[config.mk]
export PLATFORM = asap7
export DESIGN_NAME = layer_compositor
export DESIGN_NICKNAME = d
export VERILOG_FILES = /design/src/rtl/layer_compositor.sv
export SDC_FILE = /design/constraint.sdc
export NUM_CORES = 1
export LEC_CHECK = 0
export BUFFER_PORTS_ARGS = -buffer_cell BUFx4_ASAP7_75t_R
export CAP_MARGIN = 30
export CORE_AREA = 0.8 0.8 9.8 10
export CORNER = BC
export CTS_CLUSTER_DIAMETER = 5
export CTS_CLUSTER_SIZE = 30
export DETAILED_ROUTE_END_ITERATION = 16
export DIE_AREA = 0 0 10.6 10.8
export MAX_ROUTING_LAYER = M5
export PLACE_DENSITY = 0.69
export SETUP_SLACK_MARGIN = 5.0
export SYNTH_ARGS = -nofsm -noshare
export SYNTH_HDL_FRONTEND = slang
export SYNTH_SLANG_ARGS = --single-unit
[constraint.sdc]
# times in ps, capacitances in fF
create_clock -name clk_i -period 220 [get_ports clk_i]
set_input_delay 44 -clock clk_i [delete_from_list [all_inputs] [get_ports clk_i]]
set_output_delay 44 -clock clk_i [all_outputs]
set_load 1 [all_outputs]
[src/rtl/layer_compositor.sv]
// rtl/layer_compositor.sv - priority layer mux, view border, fade attenuation; 2-cycle registered RGB pipeline
module layer_compositor #(
    parameter int                        LAYERS           = 4,
    parameter int                        COLOR_BITS       = 4,
    parameter int                        VIEW_LEFT_X      = 340,
    parameter int                        VIEW_RIGHT_X     = 682,
    parameter logic [3:0][LAYERS-1:0]    STATE_MASKS      = '1,
    parameter logic [3*COLOR_BITS-1:0]   BG_COLOR         = '1,
    parameter logic [3*COLOR_BITS-1:0]   BORDER_COLOR     = '0,
    parameter int                        FADE_STEP_FRAMES = 4
) (
    input  logic                                    clk_i,
    input  logic                                    rst_i,
    input  logic                                    draw_i,
    input  logic [10:0]                             beam_x_i,
    input  logic [9:0]                              beam_y_i,
    input  logic                                    frame_strobe_i,
    input  logic [1:0]                              game_state_i,
    input  logic [LAYERS-1:0][2:0][COLOR_BITS-1:0]  layer_color_i,
    input  logic [LAYERS-1:0]                       layer_transparency_i,
    input  logic                                    fade_request_i,
    output logic [COLOR_BITS-1:0]                   red_o,
    output logic [COLOR_BITS-1:0]                   green_o,
    output logic [COLOR_BITS-1:0]                   blue_o,
    output logic                                    draw_out_o,
    output logic [COLOR_BITS-1:0]                   fade_level_o,
    output logic                                    fade_busy_o,
    output logic                                    fade_done_o
);

    localparam int PIX_W  = 3 * COLOR_BITS;
    localparam int STEP_W = (FADE_STEP_FRAMES > 1) ? $clog2(FADE_STEP_FRAMES) : 1;
    localparam logic [STEP_W-1:0]     STEP_LAST = STEP_W'(FADE_STEP_FRAMES - 1);
    localparam logic [COLOR_BITS-1:0] LEVEL_MAX = '1;
    localparam logic [COLOR_BITS-1:0] LEVEL_ONE = COLOR_BITS'(1);

    localparam logic [1:0] SHOW     = 2'd0;
    localparam logic [1:0] FADE_OUT = 2'd1;
    localparam logic [1:0] DARK     = 2'd2;
    localparam logic [1:0] FADE_IN  = 2'd3;

    logic                  unused_beam_y;
    assign unused_beam_y = ^beam_y_i;

    logic [PIX_W-1:0]      s1_pix_q, s1_pix_d;
    logic                  s1_draw_q;
    logic [PIX_W-1:0]      out_q, out_d;
    logic                  draw_out_q;
    logic [1:0]            state_q, state_d;
    logic [STEP_W-1:0]     step_q, step_d;
    logic [COLOR_BITS-1:0] level_q, level_d;
    logic                  done_q, done_d;
    logic [LAYERS-1:0]     enabled;
    logic                  outside_view;

    // Stage 1: lowest-index enabled opaque layer wins; border overrides everything
    always_comb begin
        enabled      = STATE_MASKS[game_state_i] & ~layer_transparency_i;
        outside_view = (beam_x_i < 11'(VIEW_LEFT_X)) || (beam_x_i >= 11'(VIEW_RIGHT_X));
        s1_pix_d     = BG_COLOR;
        for (int l = LAYERS - 1; l >= 0; l--) begin
            if (enabled[l]) begin
                s1_pix_d = layer_color_i[l];
            end
        end
        if (outside_view) begin
            s1_pix_d = BORDER_COLOR;
        end
    end

    // Stage 2: saturating subtract of the fade level from each channel
    logic [2:0][COLOR_BITS:0] diff;
    always_comb begin
        diff  = '0;
        out_d = '0;
        for (int c = 0; c < 3; c++) begin
            diff[c] = {1'b0, s1_pix_q[c*COLOR_BITS +: COLOR_BITS]} - {1'b0, level_q};
            out_d[c*COLOR_BITS +: COLOR_BITS] = diff[c][COLOR_BITS] ? '0 : diff[c][COLOR_BITS-1:0];
        end
        if (!s1_draw_q) begin
            out_d = '0;
        end
    end

    always_comb begin
        state_d = state_q;
        step_d  = step_q;
        level_d = level_q;
        done_d  = 1'b0;
        case (state_q)
            SHOW: begin
                level_d = '0;
                if (fade_request_i) begin
                    state_d = FADE_OUT;
                    step_d  = '0;
                end
            end
            FADE_OUT: begin
                if (frame_strobe_i) begin
                    if (step_q == STEP_LAST) begin
                        step_d  = '0;
                        level_d = level_q + LEVEL_ONE;
                        if (level_q == LEVEL_MAX - LEVEL_ONE) begin
                            state_d = DARK;
                            done_d  = 1'b1;
                        end
                    end else begin
                        step_d = step_q + 1'b1;
                    end
                end
            end
            DARK: begin
                level_d = LEVEL_MAX;
                if (fade_request_i) begin
                    state_d = FADE_IN;
                    step_d  = '0;
                end
            end
            FADE_IN: begin
                if (frame_strobe_i) begin
                    if (step_q == STEP_LAST) begin
                        step_d  = '0;
                        level_d = level_q - LEVEL_ONE;
                        if (level_q == LEVEL_ONE) begin
                            state_d = SHOW;
                            done_d  = 1'b1;
                        end
                    end else begin
                        step_d = step_q + 1'b1;
                    end
                end
            end
            default: state_d = SHOW;
        endcase
    end

    always_ff @(posedge clk_i) begin
        if (rst_i) begin
            s1_pix_q   <= '0;
            s1_draw_q  <= 1'b0;
            out_q      <= '0;
            draw_out_q <= 1'b0;
            state_q    <= SHOW;
            step_q     <= '0;
            level_q    <= '0;
            done_q     <= 1'b0;
        end else begin
            s1_pix_q   <= s1_pix_d;
            s1_draw_q  <= draw_i;
            out_q      <= out_d;
            draw_out_q <= s1_draw_q;
            state_q    <= state_d;
            step_q     <= step_d;
            level_q    <= level_d;
            done_q     <= done_d;
        end
    end

    assign red_o        = out_q[2*COLOR_BITS +: COLOR_BITS];
    assign green_o      = out_q[COLOR_BITS +: COLOR_BITS];
    assign blue_o       = out_q[0 +: COLOR_BITS];
    assign draw_out_o   = draw_out_q;
    assign fade_level_o = level_q;
    assign fade_busy_o  = (state_q == FADE_OUT) || (state_q == FADE_IN);
    assign fade_done_o  = done_q;

endmodule

* Word-level counts from Yosys, hierarchy flattened
Index checks and enable logic that the tools add are counted. Widths: inputs -> output; s select.
Storage, ports and cells: flip-flop bits (word level) 35, bits of input ports 80, logic and storage cells 81
Operators by class: add/sub/neg operators 6, magnitude comparators 3, eq/ne operators 16, mux-type cells 31, bitwise operators 3, reduce and logical (&&, ||, !) cells 12
Operator list (count):
- $mux 12 | 4
- $mux 2 | 11
- $mux 4 | 5
- $ne 2x2->1 const B | 8
- $pmux 4 s4 | 1
- $sub 4x4->5 | 3
- $ge 11x10->1 const B | 1
- $lt 11x9->1 const B | 1
- $reduce_or 3->1 | 3
- $bmux 4 s2 | 1
- $pmux 2 s4 | 1
- $reduce_and 8->1 | 1
- $eq 2x2->1 const B | 3
- $mux 1 | 6
- $reduce_or 2->1 | 3
- $add 4x1->4 const B | 1
- $and 4x4->4 | 1
- $eq 4x1->1 const B | 1
- $eq 4x4->1 const B | 1
- $ne 2x1->1 const B | 2
- $not 4->4 | 1
- $pmux 2 s2 | 1
- $reduce_and 4->1 | 1
- $sub 4x1->4 const B | 1
- 8 further kinds | 9

* Depth between registers and ports, before layout
Gate-level depths: netlist of run 1.
depth in word-level cells 7, depth in mapped cells 9, mapped depth without buffers 7

* Worst setup path after synthesis of run 1
OpenSTA, ideal clock, no wires.
path type register to register, from register level_q[0] (netlist: fade_level_o[0]), to register out_q[4], library setup time 15.0 ps, arrival time 196.5 ps, required time 205.0 ps, setup slack 8.5 ps, cell stages (with the launch flop) 10, path buffers 2, path through DFFHQNx1 -> BUFx3 -> INVx1 -> BUFx3 -> AND2x2 -> FAx1 -> FAx1 -> MAJx2 -> NOR2x1 -> OA21x2
On the way: word-level cells in the longest chain between the ends 2
Ends and longest elaborated chain:
- from (decl) | line 51 | logic [COLOR_BITS-1:0] level_q, level_d;
- from (signal assigned) | line 154 | level_q <= level_d;
- $sub 4x4->5 * | line 77 | diff[c] = {1'b0, s1_pix_q[c*COLOR_BITS +: COLOR_BITS]} - {1'b0, level_q};
- $reduce_or 3->1 (no source line)
- to (signal assigned) | line 150 | out_q <= out_d;
- to (decl) | line 47 | logic [PIX_W-1:0] out_q, out_d;
Mark *: on every way between the ends. The rest lies on a longest branch, timed or not. A chain may end at the register's enable or synchronous reset.

* Worst setup path in the final report of run 1
from register level_q[2] (netlist: fade_level_o[2]), to output fade_level_o[2]
RTL lines:
- to (decl) | line 26 | output logic [COLOR_BITS-1:0] fade_level_o,
No word-level cell between the ends.

==> results of run 1 <==
==> timing repair <==
item,4_1_cts,5_1_grt
resized for setup,0,1
hold buffers,0,0
endpoints found under the setup margin,0,1
endpoints found under the hold margin,0,0
setup buffers,0,0
==> area by class of cell <==
class | instances | share of cell area, %
Clock buffer | 8 | 2.61
Inverter | 37 | 3.88
Multi-Input combinational cell | 159 | 43.3
Sequential cell | 35 | 24.1
Tap cell | 68 | 4.67
Timing Repair Buffer | 90 | 21.5
==> flip-flops by register name, summed over array words and instances, names as in the netlist <==
name / cells
out_q: 12
s1_pix_q: 12
fade_level_o: 4
state_q: 2
step_q: 2
draw_out_o: 1
fade_done_o: 1
s1_draw_q: 1
==> power groups by stage <==
stage	clock (mW)	sequential, mW	combinational (mW)
3_5_place_dp	0	0.265	0.136
4_1_cts	0.210	0.255	0.136
5_1_grt	0.218	0.256	0.142
2_1_floorplan	0	0.263	0.0850
6_report	0.208	0.256	0.136
3_3_place_gp	0	0.265	0.135
==> worst reg2reg max path: cells and delay by family, from the launching register on <==
kind	cells	stage delay, ps
AOI/OAI and AO/OA	1	17
adders and majority gates	3	73
buffers and inverters	1	21
DFF	1	42
and+or+nand+nor	2	37
==> metal layers <==
layer | wire (um) | up-vias | global-route usage [%]
M3 | 253 | 140 | 11.8
M4 | 58 | 36 | 3.03
M1 | - | 991 | -
M5 | 26 | 0 | 2.37
M7 | 0 | - | -
M6 | 0 | 0 | -
M2 | 228 | 1116 | 13.7
==> synthesized netlist by cell type (all sizes together), types with 6 or more instances <==
cell type,n,area (um2)
INV,37,1.65
DFFHQN,35,10.2
NOR2,24,2.10
OA21,23,2.35
OR3,20,1.75
BUF,17,1.41
AOI211,13,2.27
AOI22,13,1.90
AND2,12,1.05
AO21,7,0.612
FA,6,1.22
OR2,6,0.583
==> path summary, 6_finish.rpt <==
| kind | endpoint | slack, ps | depth (start not counted) |
|---|---|---|---|
| worst min-delay path | step_q[1] | 18 | 2 |
| worst max register to register | out_q[4] | 23 | 7 |
| worst min register to register | out_q[3] | 39 | 2 |
| worst max-delay path | fade_level_o[2] | 19 | 2 |
==> cell families (layout without fill, tap and decap cells) <==
group	after synthesis	count (layout)	share of synthesized area, %
and+or+nand+nor	80	80	23.2
buffers and inverters	54	135	9.67
adders and majority gates	9	9	5.11
DFF	35	35	32.2
AOI/OAI and AO/OA	70	70	29.8
==> metrics by stage <==
step / instances / power, mW / hold slack [ps]
2_1_floorplan: 248 / 0.348 / 39.5
3_3_place_gp: 389 / 0.400 / 40.9
3_5_place_dp: 389 / 0.401 / 41.1
4_1_cts: 397 / 0.602 / 17.8
5_1_grt: 397 / 0.616 / 16.3
6_report: 397 / 0.599 / 18.3
==> cells in the final DEF (no fill, tap or decap), drive strengths merged, types with 2 or more instances in the layout <==
master / netlist / routed
OR4: 3 / 3
NAND2: 4 / 4
AND4: 2 / 2
AOI22: 13 / 13
OAI21: 2 / 2
AND2: 12 / 12
OA21: 23 / 23
OA31: 5 / 5
OR3: 20 / 20
AND5: 2 / 2
NOR2: 24 / 24
INV: 37 / 37
AND3: 5 / 5
OA211: 2 / 2
AOI21: 2 / 2
AO21: 7 / 7
BUF: 17 / 98
OR2: 6 / 6
AOI211: 13 / 13
DFFHQN: 35 / 35
FA: 6 / 6
MAJ: 3 / 3
==> impl_metrics.json, run 1 <==
{
  "synth_flop_cell": "DFFHQNx1",
  "worstSetupEndpointType": "output pin",
  "min-delay-start": "rst_i",
  "p_comb_share_pct": 22.6,
  "syn_to_final_growth_pct": 34.1,
  "powerDensity_mw_per_mm2": 14100,
  "grtUsageTotal_pct": 8.18,
  "cp_max_fo": 8,
  "hpwl_um": 486,
  "synth_cells": 248,
  "cp_cell_sequence": "INVx1, BUFx4",
  "synth_warnings": 1,
  "seqPwrFrac_pct": 42.7,
  "final_cell_area_um2": 42.5,
  "synthesis.area_um2": 31.7,
  "arrival_ps": 157,
  "fmax_mhz": 4980,
  "fin_nets": 414,
  "synth_seq_cells": 35,
  "cts_num_sinks": 35,
  "status": "finished clean",
  "cts.clk_slew.worst_paths_ps": 24,
  "row_count": 34,
  "dieWidth_um": 10.6,
  "cts_buffer_depth": 2,
  "synth_cell_types": 31,
  "p_switching_mw": 0.145,
  "tns_ps": 0,
  "multi_input_area_um2": 18.4,
  "switching_share_pct": 24.2,
  "layout_min_cycle_time_ps": 201,
  "clock_latency_ps": 38,
  "regArea_um2": 10.2,
  "startpoint": "fade_level_o[2]",
  "start_util_pct": 38.5,
  "cts_made_buffers": 5,
  "design.die.area_um2": 114,
  "die_h_um": 10.8,
  "n_antenna_cell": 0,
  "wl_per_cell_um": 1.43,
  "vias": 2283,
  "synth.net_count": 334,
  "cap_violations": 0,
  "drt_pass1_iterations": 4,
  "p_clk_share_pct": 34.7,
  "crit_buf_inv": 2,
  "grt_pass1_wl_um": 934,
  "ctsRootBufferMaster": "BUFx2",
  "fin_ws_ps": 19.4,
  "ioPinCount": 99,
  "pre_cts_slack_ps": 20.1,
  "routed_wl_um": 567,
  "p_leak_nw": 26.1,
  "postSynthAreaPerCell_um2": 0.128,
  "drc": 0,
  "async_flop_share_pct": 0,
  "post_dp_cell_area_um2": 41.3,
  "cts_tree": "built",
  "grt_max_degree": 25,
  "timing.slew.headroom_pct": 67.8,
  "fin_worst_skew_ps": 2.90,
  "grt_overflow": 0,
  "period_share_pct": 91.2,
  "htree_levels": 2,
  "start_kind": "register",
  "fillers": 442,
  "cp_top_family": "flip-flops",
  "portBuffers": 85,
  "hold_violations": 0,
  "drive_gt1_share_pct": 46.8,
  "drv_slew": 0,
  "ys_seq_area_share_pct": 32.2,
  "rsz0062_at_grt": "no",
  "grt_pass1_vias": 2300,
  "min_path_type": "input port to register",
  "fin_util_pct": 51.6,
  "vias_per_cell": 5.75,
  "ant_nets": 0,
  "place.gp.congestion": 0.580,
  "intPower_mw": 0.453,
  "criticalPathCategory": "register to output pin",
  "r2r-start": "fade_level_o[0]",
  "max_stage_delay_ps": 70,
  "core-area_um2": 82.3,
  "slowest_stage": "DFFHQNx1",
  "peakVddDrop_mv": 3.98,
  "worst_pin_slew_ps": 103,
  "setup_viol": 0,
  "drt_iter0_drc": 45,
  "cp.required_ps": 176
}
No activity file was read; power rests on OpenSTA's default activity.
==> run 2: changes to the inputs <==
--- a/config.mk
+++ b/config.mk
@@ -9,6 +9,7 @@
 export CAP_MARGIN = 30
 export CORE_AREA = 0.8 0.8 9.8 10
 export CORNER = BC
+export CTS_BUF_LIST = BUFx8_ASAP7_75t_R
 export CTS_CLUSTER_DIAMETER = 5
 export CTS_CLUSTER_SIZE = 30
 export DETAILED_ROUTE_END_ITERATION = 16
@@ -19,3 +20,4 @@
 export SYNTH_ARGS = -nofsm -noshare
 export SYNTH_HDL_FRONTEND = slang
 export SYNTH_SLANG_ARGS = --single-unit
+export TNS_END_PERCENT = 50
==> impl_metrics.json, run 2 (same netlist as run 1, synthesis figures left out) <==
{
  "status": "finished clean",
  "cp_max_fo": 11,
  "hold_violations": 0,
  "hpwl_um": 486,
  "start_util_pct": 38.5,
  "rsz0062_at_grt": "no",
  "arrival_ps": 157,
  "layout_min_cycle_time_ps": 201,
  "drt_iter0_drc": 55,
  "fin_nets": 414,
  "cts_made_buffers": 5,
  "dp_cells": 389,
  "intPower_mw": 0.437,
  "ctsResizeCount": 0,
  "drv_slew": 0,
  "cp.required_ps": 176,
  "switching_share_pct": 25.5,
  "r2r-start": "fade_level_o[0]",
  "p_leak_nw": 26.0,
  "cts_num_sinks": 35,
  "seqPwrFrac_pct": 44.0,
  "tns_ps": 0,
  "cts.clk_slew.worst_paths_ps": 11,
  "criticalPathCategory": "register to output pin",
  "portBuffers": 85,
  "ioPinCount": 99,
  "grt_pass1_wl_um": 938,
  "grt_max_degree": 25,
  "core-area_um2": 82.3,
  "place.gp.congestion": 0.580,
  "final_common_cell": "BUFx4",
  "final_cell_mix": "85 x BUFx4, 36 x INVx1, 35 x DFFHQNx1",
  "grtUsageTotal_pct": 8.18,
  "cts_buffer_depth": 2,
  "drt_pass1_iterations": 4,
  "worstSetupEndpointType": "output pin",
  "routed_wl_um": 567,
  "setup_viol": 0,
  "start_kind": "register",
  "cap_violations": 0,
  "row_count": 34,
  "drc": 0,
  "p_switching_mw": 0.149,
  "min-delay-start": "rst_i",
  "fin_cells": 397,
  "die_h_um": 10.8,
  "vias": 2274,
  "cts_hold_buf": 0,
  "reg2regPathDepth": 7,
  "wl_per_cell_um": 1.43,
  "hold_depth": 2,
  "dieWidth_um": 10.6,
  "whs_endpoint": "step_q[1]",
  "clock_latency_ps": 36,
  "grt_overflow": 0,
  "cts_tree": "built",
  "drive_gt1_share_pct": 46.2,
  "grt_pass1_vias": 2306,
  "peakVddDrop_mv": 3.69,
  "powerDensity_mw_per_mm2": 13800,
  "syn_to_final_growth_pct": 33.9,
  "fin_worst_skew_ps": 1.60,
  "min_path_type": "input port to register",
  "r2r_setup_slack_ps": 26,
  "p_comb_share_pct": 23.1,
  "fillers": 438,
  "worst_pin_slew_ps": 103,
  "design.die.area_um2": 114,
  "vias_per_cell": 5.73,
  "rr_endpoint": "out_q[4]",
  "n_antenna_cell": 0,
  "p_clk_share_pct": 32.9,
  "ant_nets": 0,
  "htree_levels": 2,
  "multi_input_area_um2": 18.4,
  "cts_setup_buffers": 0,
  "regArea_um2": 10.2,
  "timing.slew.headroom_pct": 67.9,
  "fmax_mhz": 4960,
  "ctsRootBufferMaster": "BUFx8",
  "period_share_pct": 91.6
}
-- run 2: routing by layer --
layer / GRT usage [%] / up-vias / wire, um
M7: - / - / 0
M6: - / 0 / 0
M1: - / 991 / -
M2: 13.7 / 1121 / 232
M3: 11.9 / 126 / 251
M4: 3.03 / 36 / 56
M5: 2.14 / 0 / 26
-- run 2: cell type report --
cell class / count / area share, %
Inverter: 37 / 3.88
Tap cell: 68 / 4.68
Timing Repair Buffer: 90 / 21.5
Clock buffer: 5 / 2.06
Multi-Input combinational cell: 159 / 43.4
Clock inverter: 3 / 0.447
Sequential cell: 35 / 24.1
-- run 2: power groups by stage --
stage	Clock (mW)	Combinational, mW	Sequential, mW
2_1_floorplan	0	0.0850	0.263
3_3_place_gp	0	0.135	0.265
3_5_place_dp	0	0.136	0.265
4_1_cts	0.195	0.136	0.258
5_1_grt	0.203	0.142	0.258
6_report	0.193	0.136	0.258
-- run 2: worst max-delay path by stage --
| stage | start | endpoint | slack (ps) | cells after the start |
|---|---|---|---|---|
| finish | state_q[0] | fade_busy_o | 19 | 2 |
| global route | state_q[0] | fade_busy_o | 12 | 2 |
| CTS | state_q[0] | fade_busy_o | 18 | 2 |
| detailed placement | fade_level_o[0] | out_q[4] | 20 | 7 |
| global placement | fade_level_o[0] | out_q[4] | 22 | 7 |
| floorplan | fade_level_o[0] | out_q[4] | 8 | 9 |
-- run 2: per-stage QoR --
stage / power, mW / hold WS (ps) / utilization [%] / instance area (um2) / setup slack [ps]
final: 0.586 / 23.3 / 51.5 / 42.4 / 18.5
after global routing: 0.603 / 23.1 / 51.5 / 42.4 / 12.3
after detailed placement: 0.401 / 41.1 / 50.2 / 41.3 / 20.1
after floorplan: 0.348 / 39.5 / - / 31.7 / 8.48
after global placement: 0.400 / 40.9 / 50.2 / 41.3 / 22.1
after CTS: 0.590 / 22.9 / 51.5 / 42.4 / 17.9
-- run 2: critical path, cell delays in order (launching register included) --
cell and delay, ps:
DFFHQNx1 68, INVx2 25, BUFx4 28
==> run 3: changes to the inputs <==
--- a/config.mk
+++ b/config.mk
@@ -16,6 +16,7 @@
 export DIE_AREA = 0 0 10.6 10.8
 export MAX_ROUTING_LAYER = M5
 export PLACE_DENSITY = 0.69
+export RECOVER_POWER = 100
 export SETUP_SLACK_MARGIN = 5.0
 export SYNTH_ARGS = -nofsm -noshare
 export SYNTH_HDL_FRONTEND = slang
==> constraint.sdc (replaced) <==
# times in ps, capacitances in fF
create_clock -name clk_i -period 225 [get_ports clk_i]
set_input_delay 45 -clock clk_i [delete_from_list [all_inputs] [get_ports clk_i]]
set_output_delay 45 -clock clk_i [all_outputs]
set_load 1 [all_outputs]
==> impl_metrics.json, run 3 (same netlist as run 1, synthesis figures left out) <==
{
  "switching_share_pct": 25.6,
  "start_util_pct": 38.5,
  "drv_slew": 0,
  "whs_ps": 24.4,
  "hold_violations": 0,
  "fin_cells": 397,
  "dieWidth_um": 10.6,
  "fin_worst_skew_ps": 1.39,
  "layout_min_cycle_time_ps": 198,
  "htree_levels": 2,
  "period_share_pct": 87.9,
  "p_comb_share_pct": 23.1,
  "grt_pass1_vias": 2331,
  "row_count": 34,
  "cts_setup_buffers": 0,
  "core-area_um2": 82.3,
  "n_antenna_cell": 0,
  "slowest_stage": "DFFHQNx1",
  "intPower_mw": 0.427,
  "syn_to_final_growth_pct": 33.8,
  "start_kind": "register",
  "peakVddDrop_mv": 3.43,
  "vias": 2272,
  "worstSetupEndpointType": "output pin",
  "cts_hold_buf": 0,
  "reg2regPathDepth": 7,
  "p_switching_mw": 0.147,
  "fmax_mhz": 5060,
  "hpwl_um": 489,
  "cts_buffer_depth": 2,
  "ctsRootBufferMaster": "BUFx8",
  "seqPwrFrac_pct": 43.9,
  "portBuffers": 85,
  "place.gp.congestion": 0.596,
  "crit_buf_inv": 2,
  "final_cell_area_um2": 42.4,
  "cp_cell_sequence": "INVx1, BUFx4",
  "grt_overflow": 0,
  "timing.slew.headroom_pct": 67.7,
  "worst_pin_slew_ps": 103,
  "drc": 0,
  "setup_viol": 0,
  "hold_depth": 2,
  "ant_nets": 0,
  "cp_top_family": "flip-flops",
  "wl_per_cell_um": 1.42,
  "fin_total_pwr_mw": 0.574,
  "cts_tree": "built",
  "routed_wl_um": 563,
  "clock_latency_ps": 36,
  "fin_ws_ps": 27.2,
  "grt_max_degree": 25,
  "pre_cts_slack_ps": 24.8,
  "final_common_cell": "BUFx4",
  "fin_nets": 414,
  "final_cell_mix": "85 x BUFx4, 37 x INVx1, 35 x DFFHQNx1",
  "p_clk_share_pct": 33.0,
  "cp.required_ps": 180,
  "ioPinCount": 99,
  "grt_pass1_wl_um": 958,
  "min_path_type": "input port to register",
  "die_h_um": 10.8,
  "vias_per_cell": 5.72,
  "criticalPathCategory": "register to output pin",
  "drt_iter0_drc": 46,
  "cts.clk_slew.worst_paths_ps": 11,
  "rr_endpoint": "out_q[4]",
  "max_stage_delay_ps": 67,
  "r2r-start": "fade_level_o[0]",
  "fin_util_pct": 51.5,
  "rsz0062_at_grt": "no",
  "drt_pass1_iterations": 4,
  "status": "finished clean",
  "arrival_ps": 153,
  "design.die.area_um2": 114,
  "grtUsageTotal_pct": 8.44,
  "powerDensity_mw_per_mm2": 13500,
  "min-delay-start": "rst_i",
  "r2r_setup_slack_ps": 30,
  "drive_gt1_share_pct": 45.6,
  "cap_violations": 0,
  "cts_made_buffers": 5,
  "whs_endpoint": "step_q[0]",
  "ctsResizeCount": 0,
  "tns_ps": 0,
  "p_leak_nw": 25.9,
  "dp_cells": 389,
  "cts_num_sinks": 35,
  "post_dp_cell_area_um2": 41.3,
  "cp_max_fo": 8
}
run 3: cell count changes in the layout (fill, tap and decap cells not counted):
cell,previous run,this run
BUFx2,0,1
BUFx3,5,4
AO221x1,0,1
AO221x2,1,0
INVx1,36,37
INVx2,3,2
run 3: power groups by stage:
stage / Combinational (mW) / Clock, mW / Sequential, mW
3_3_place_gp: 0.133 / 0 / 0.259
3_5_place_dp: 0.134 / 0 / 0.259
6_report: 0.133 / 0.189 / 0.252
4_1_cts: 0.134 / 0.192 / 0.252
2_1_floorplan: 0.0831 / 0 / 0.257
5_1_grt: 0.139 / 0.199 / 0.252
run 3: metal layers:
| metal | track usage, % | routed length (um) | up-vias |
|---|---|---|---|
| M5 | 2.14 | 26 | 0 |
| M3 | 12.0 | 253 | 126 |
| M6 | - | 0 | 0 |
| M4 | 3.39 | 60 | 39 |
| M7 | - | 0 | - |
| M2 | 14.3 | 222 | 1116 |
| M1 | - | - | 991 |
run 3: cell type report:
cell class                      count  area (um2)
Clock buffer                        5       0.875
Clock inverter                      3       0.190
Fill cell                         451        39.9
Inverter                           37        1.63
Multi-Input combinational cell    159        18.4
Sequential cell                    35        10.2
Tap cell                           68        1.98
Timing Repair Buffer               90        9.10
run 3: worst max path at each step:
stage                     slack (ps)         endpoint       startpoint  depth (start not counted)
after floorplan                   13         out_q[4]  fade_level_o[0]                          9
after global placement            26         out_q[4]  fade_level_o[0]                          7
after detailed placement          25         out_q[4]  fade_level_o[0]                          7
after CTS                         27  fade_level_o[2]  fade_level_o[2]                          2
after global routing              20  fade_level_o[2]  fade_level_o[2]                          2
final                             27  fade_level_o[2]  fade_level_o[2]                          2
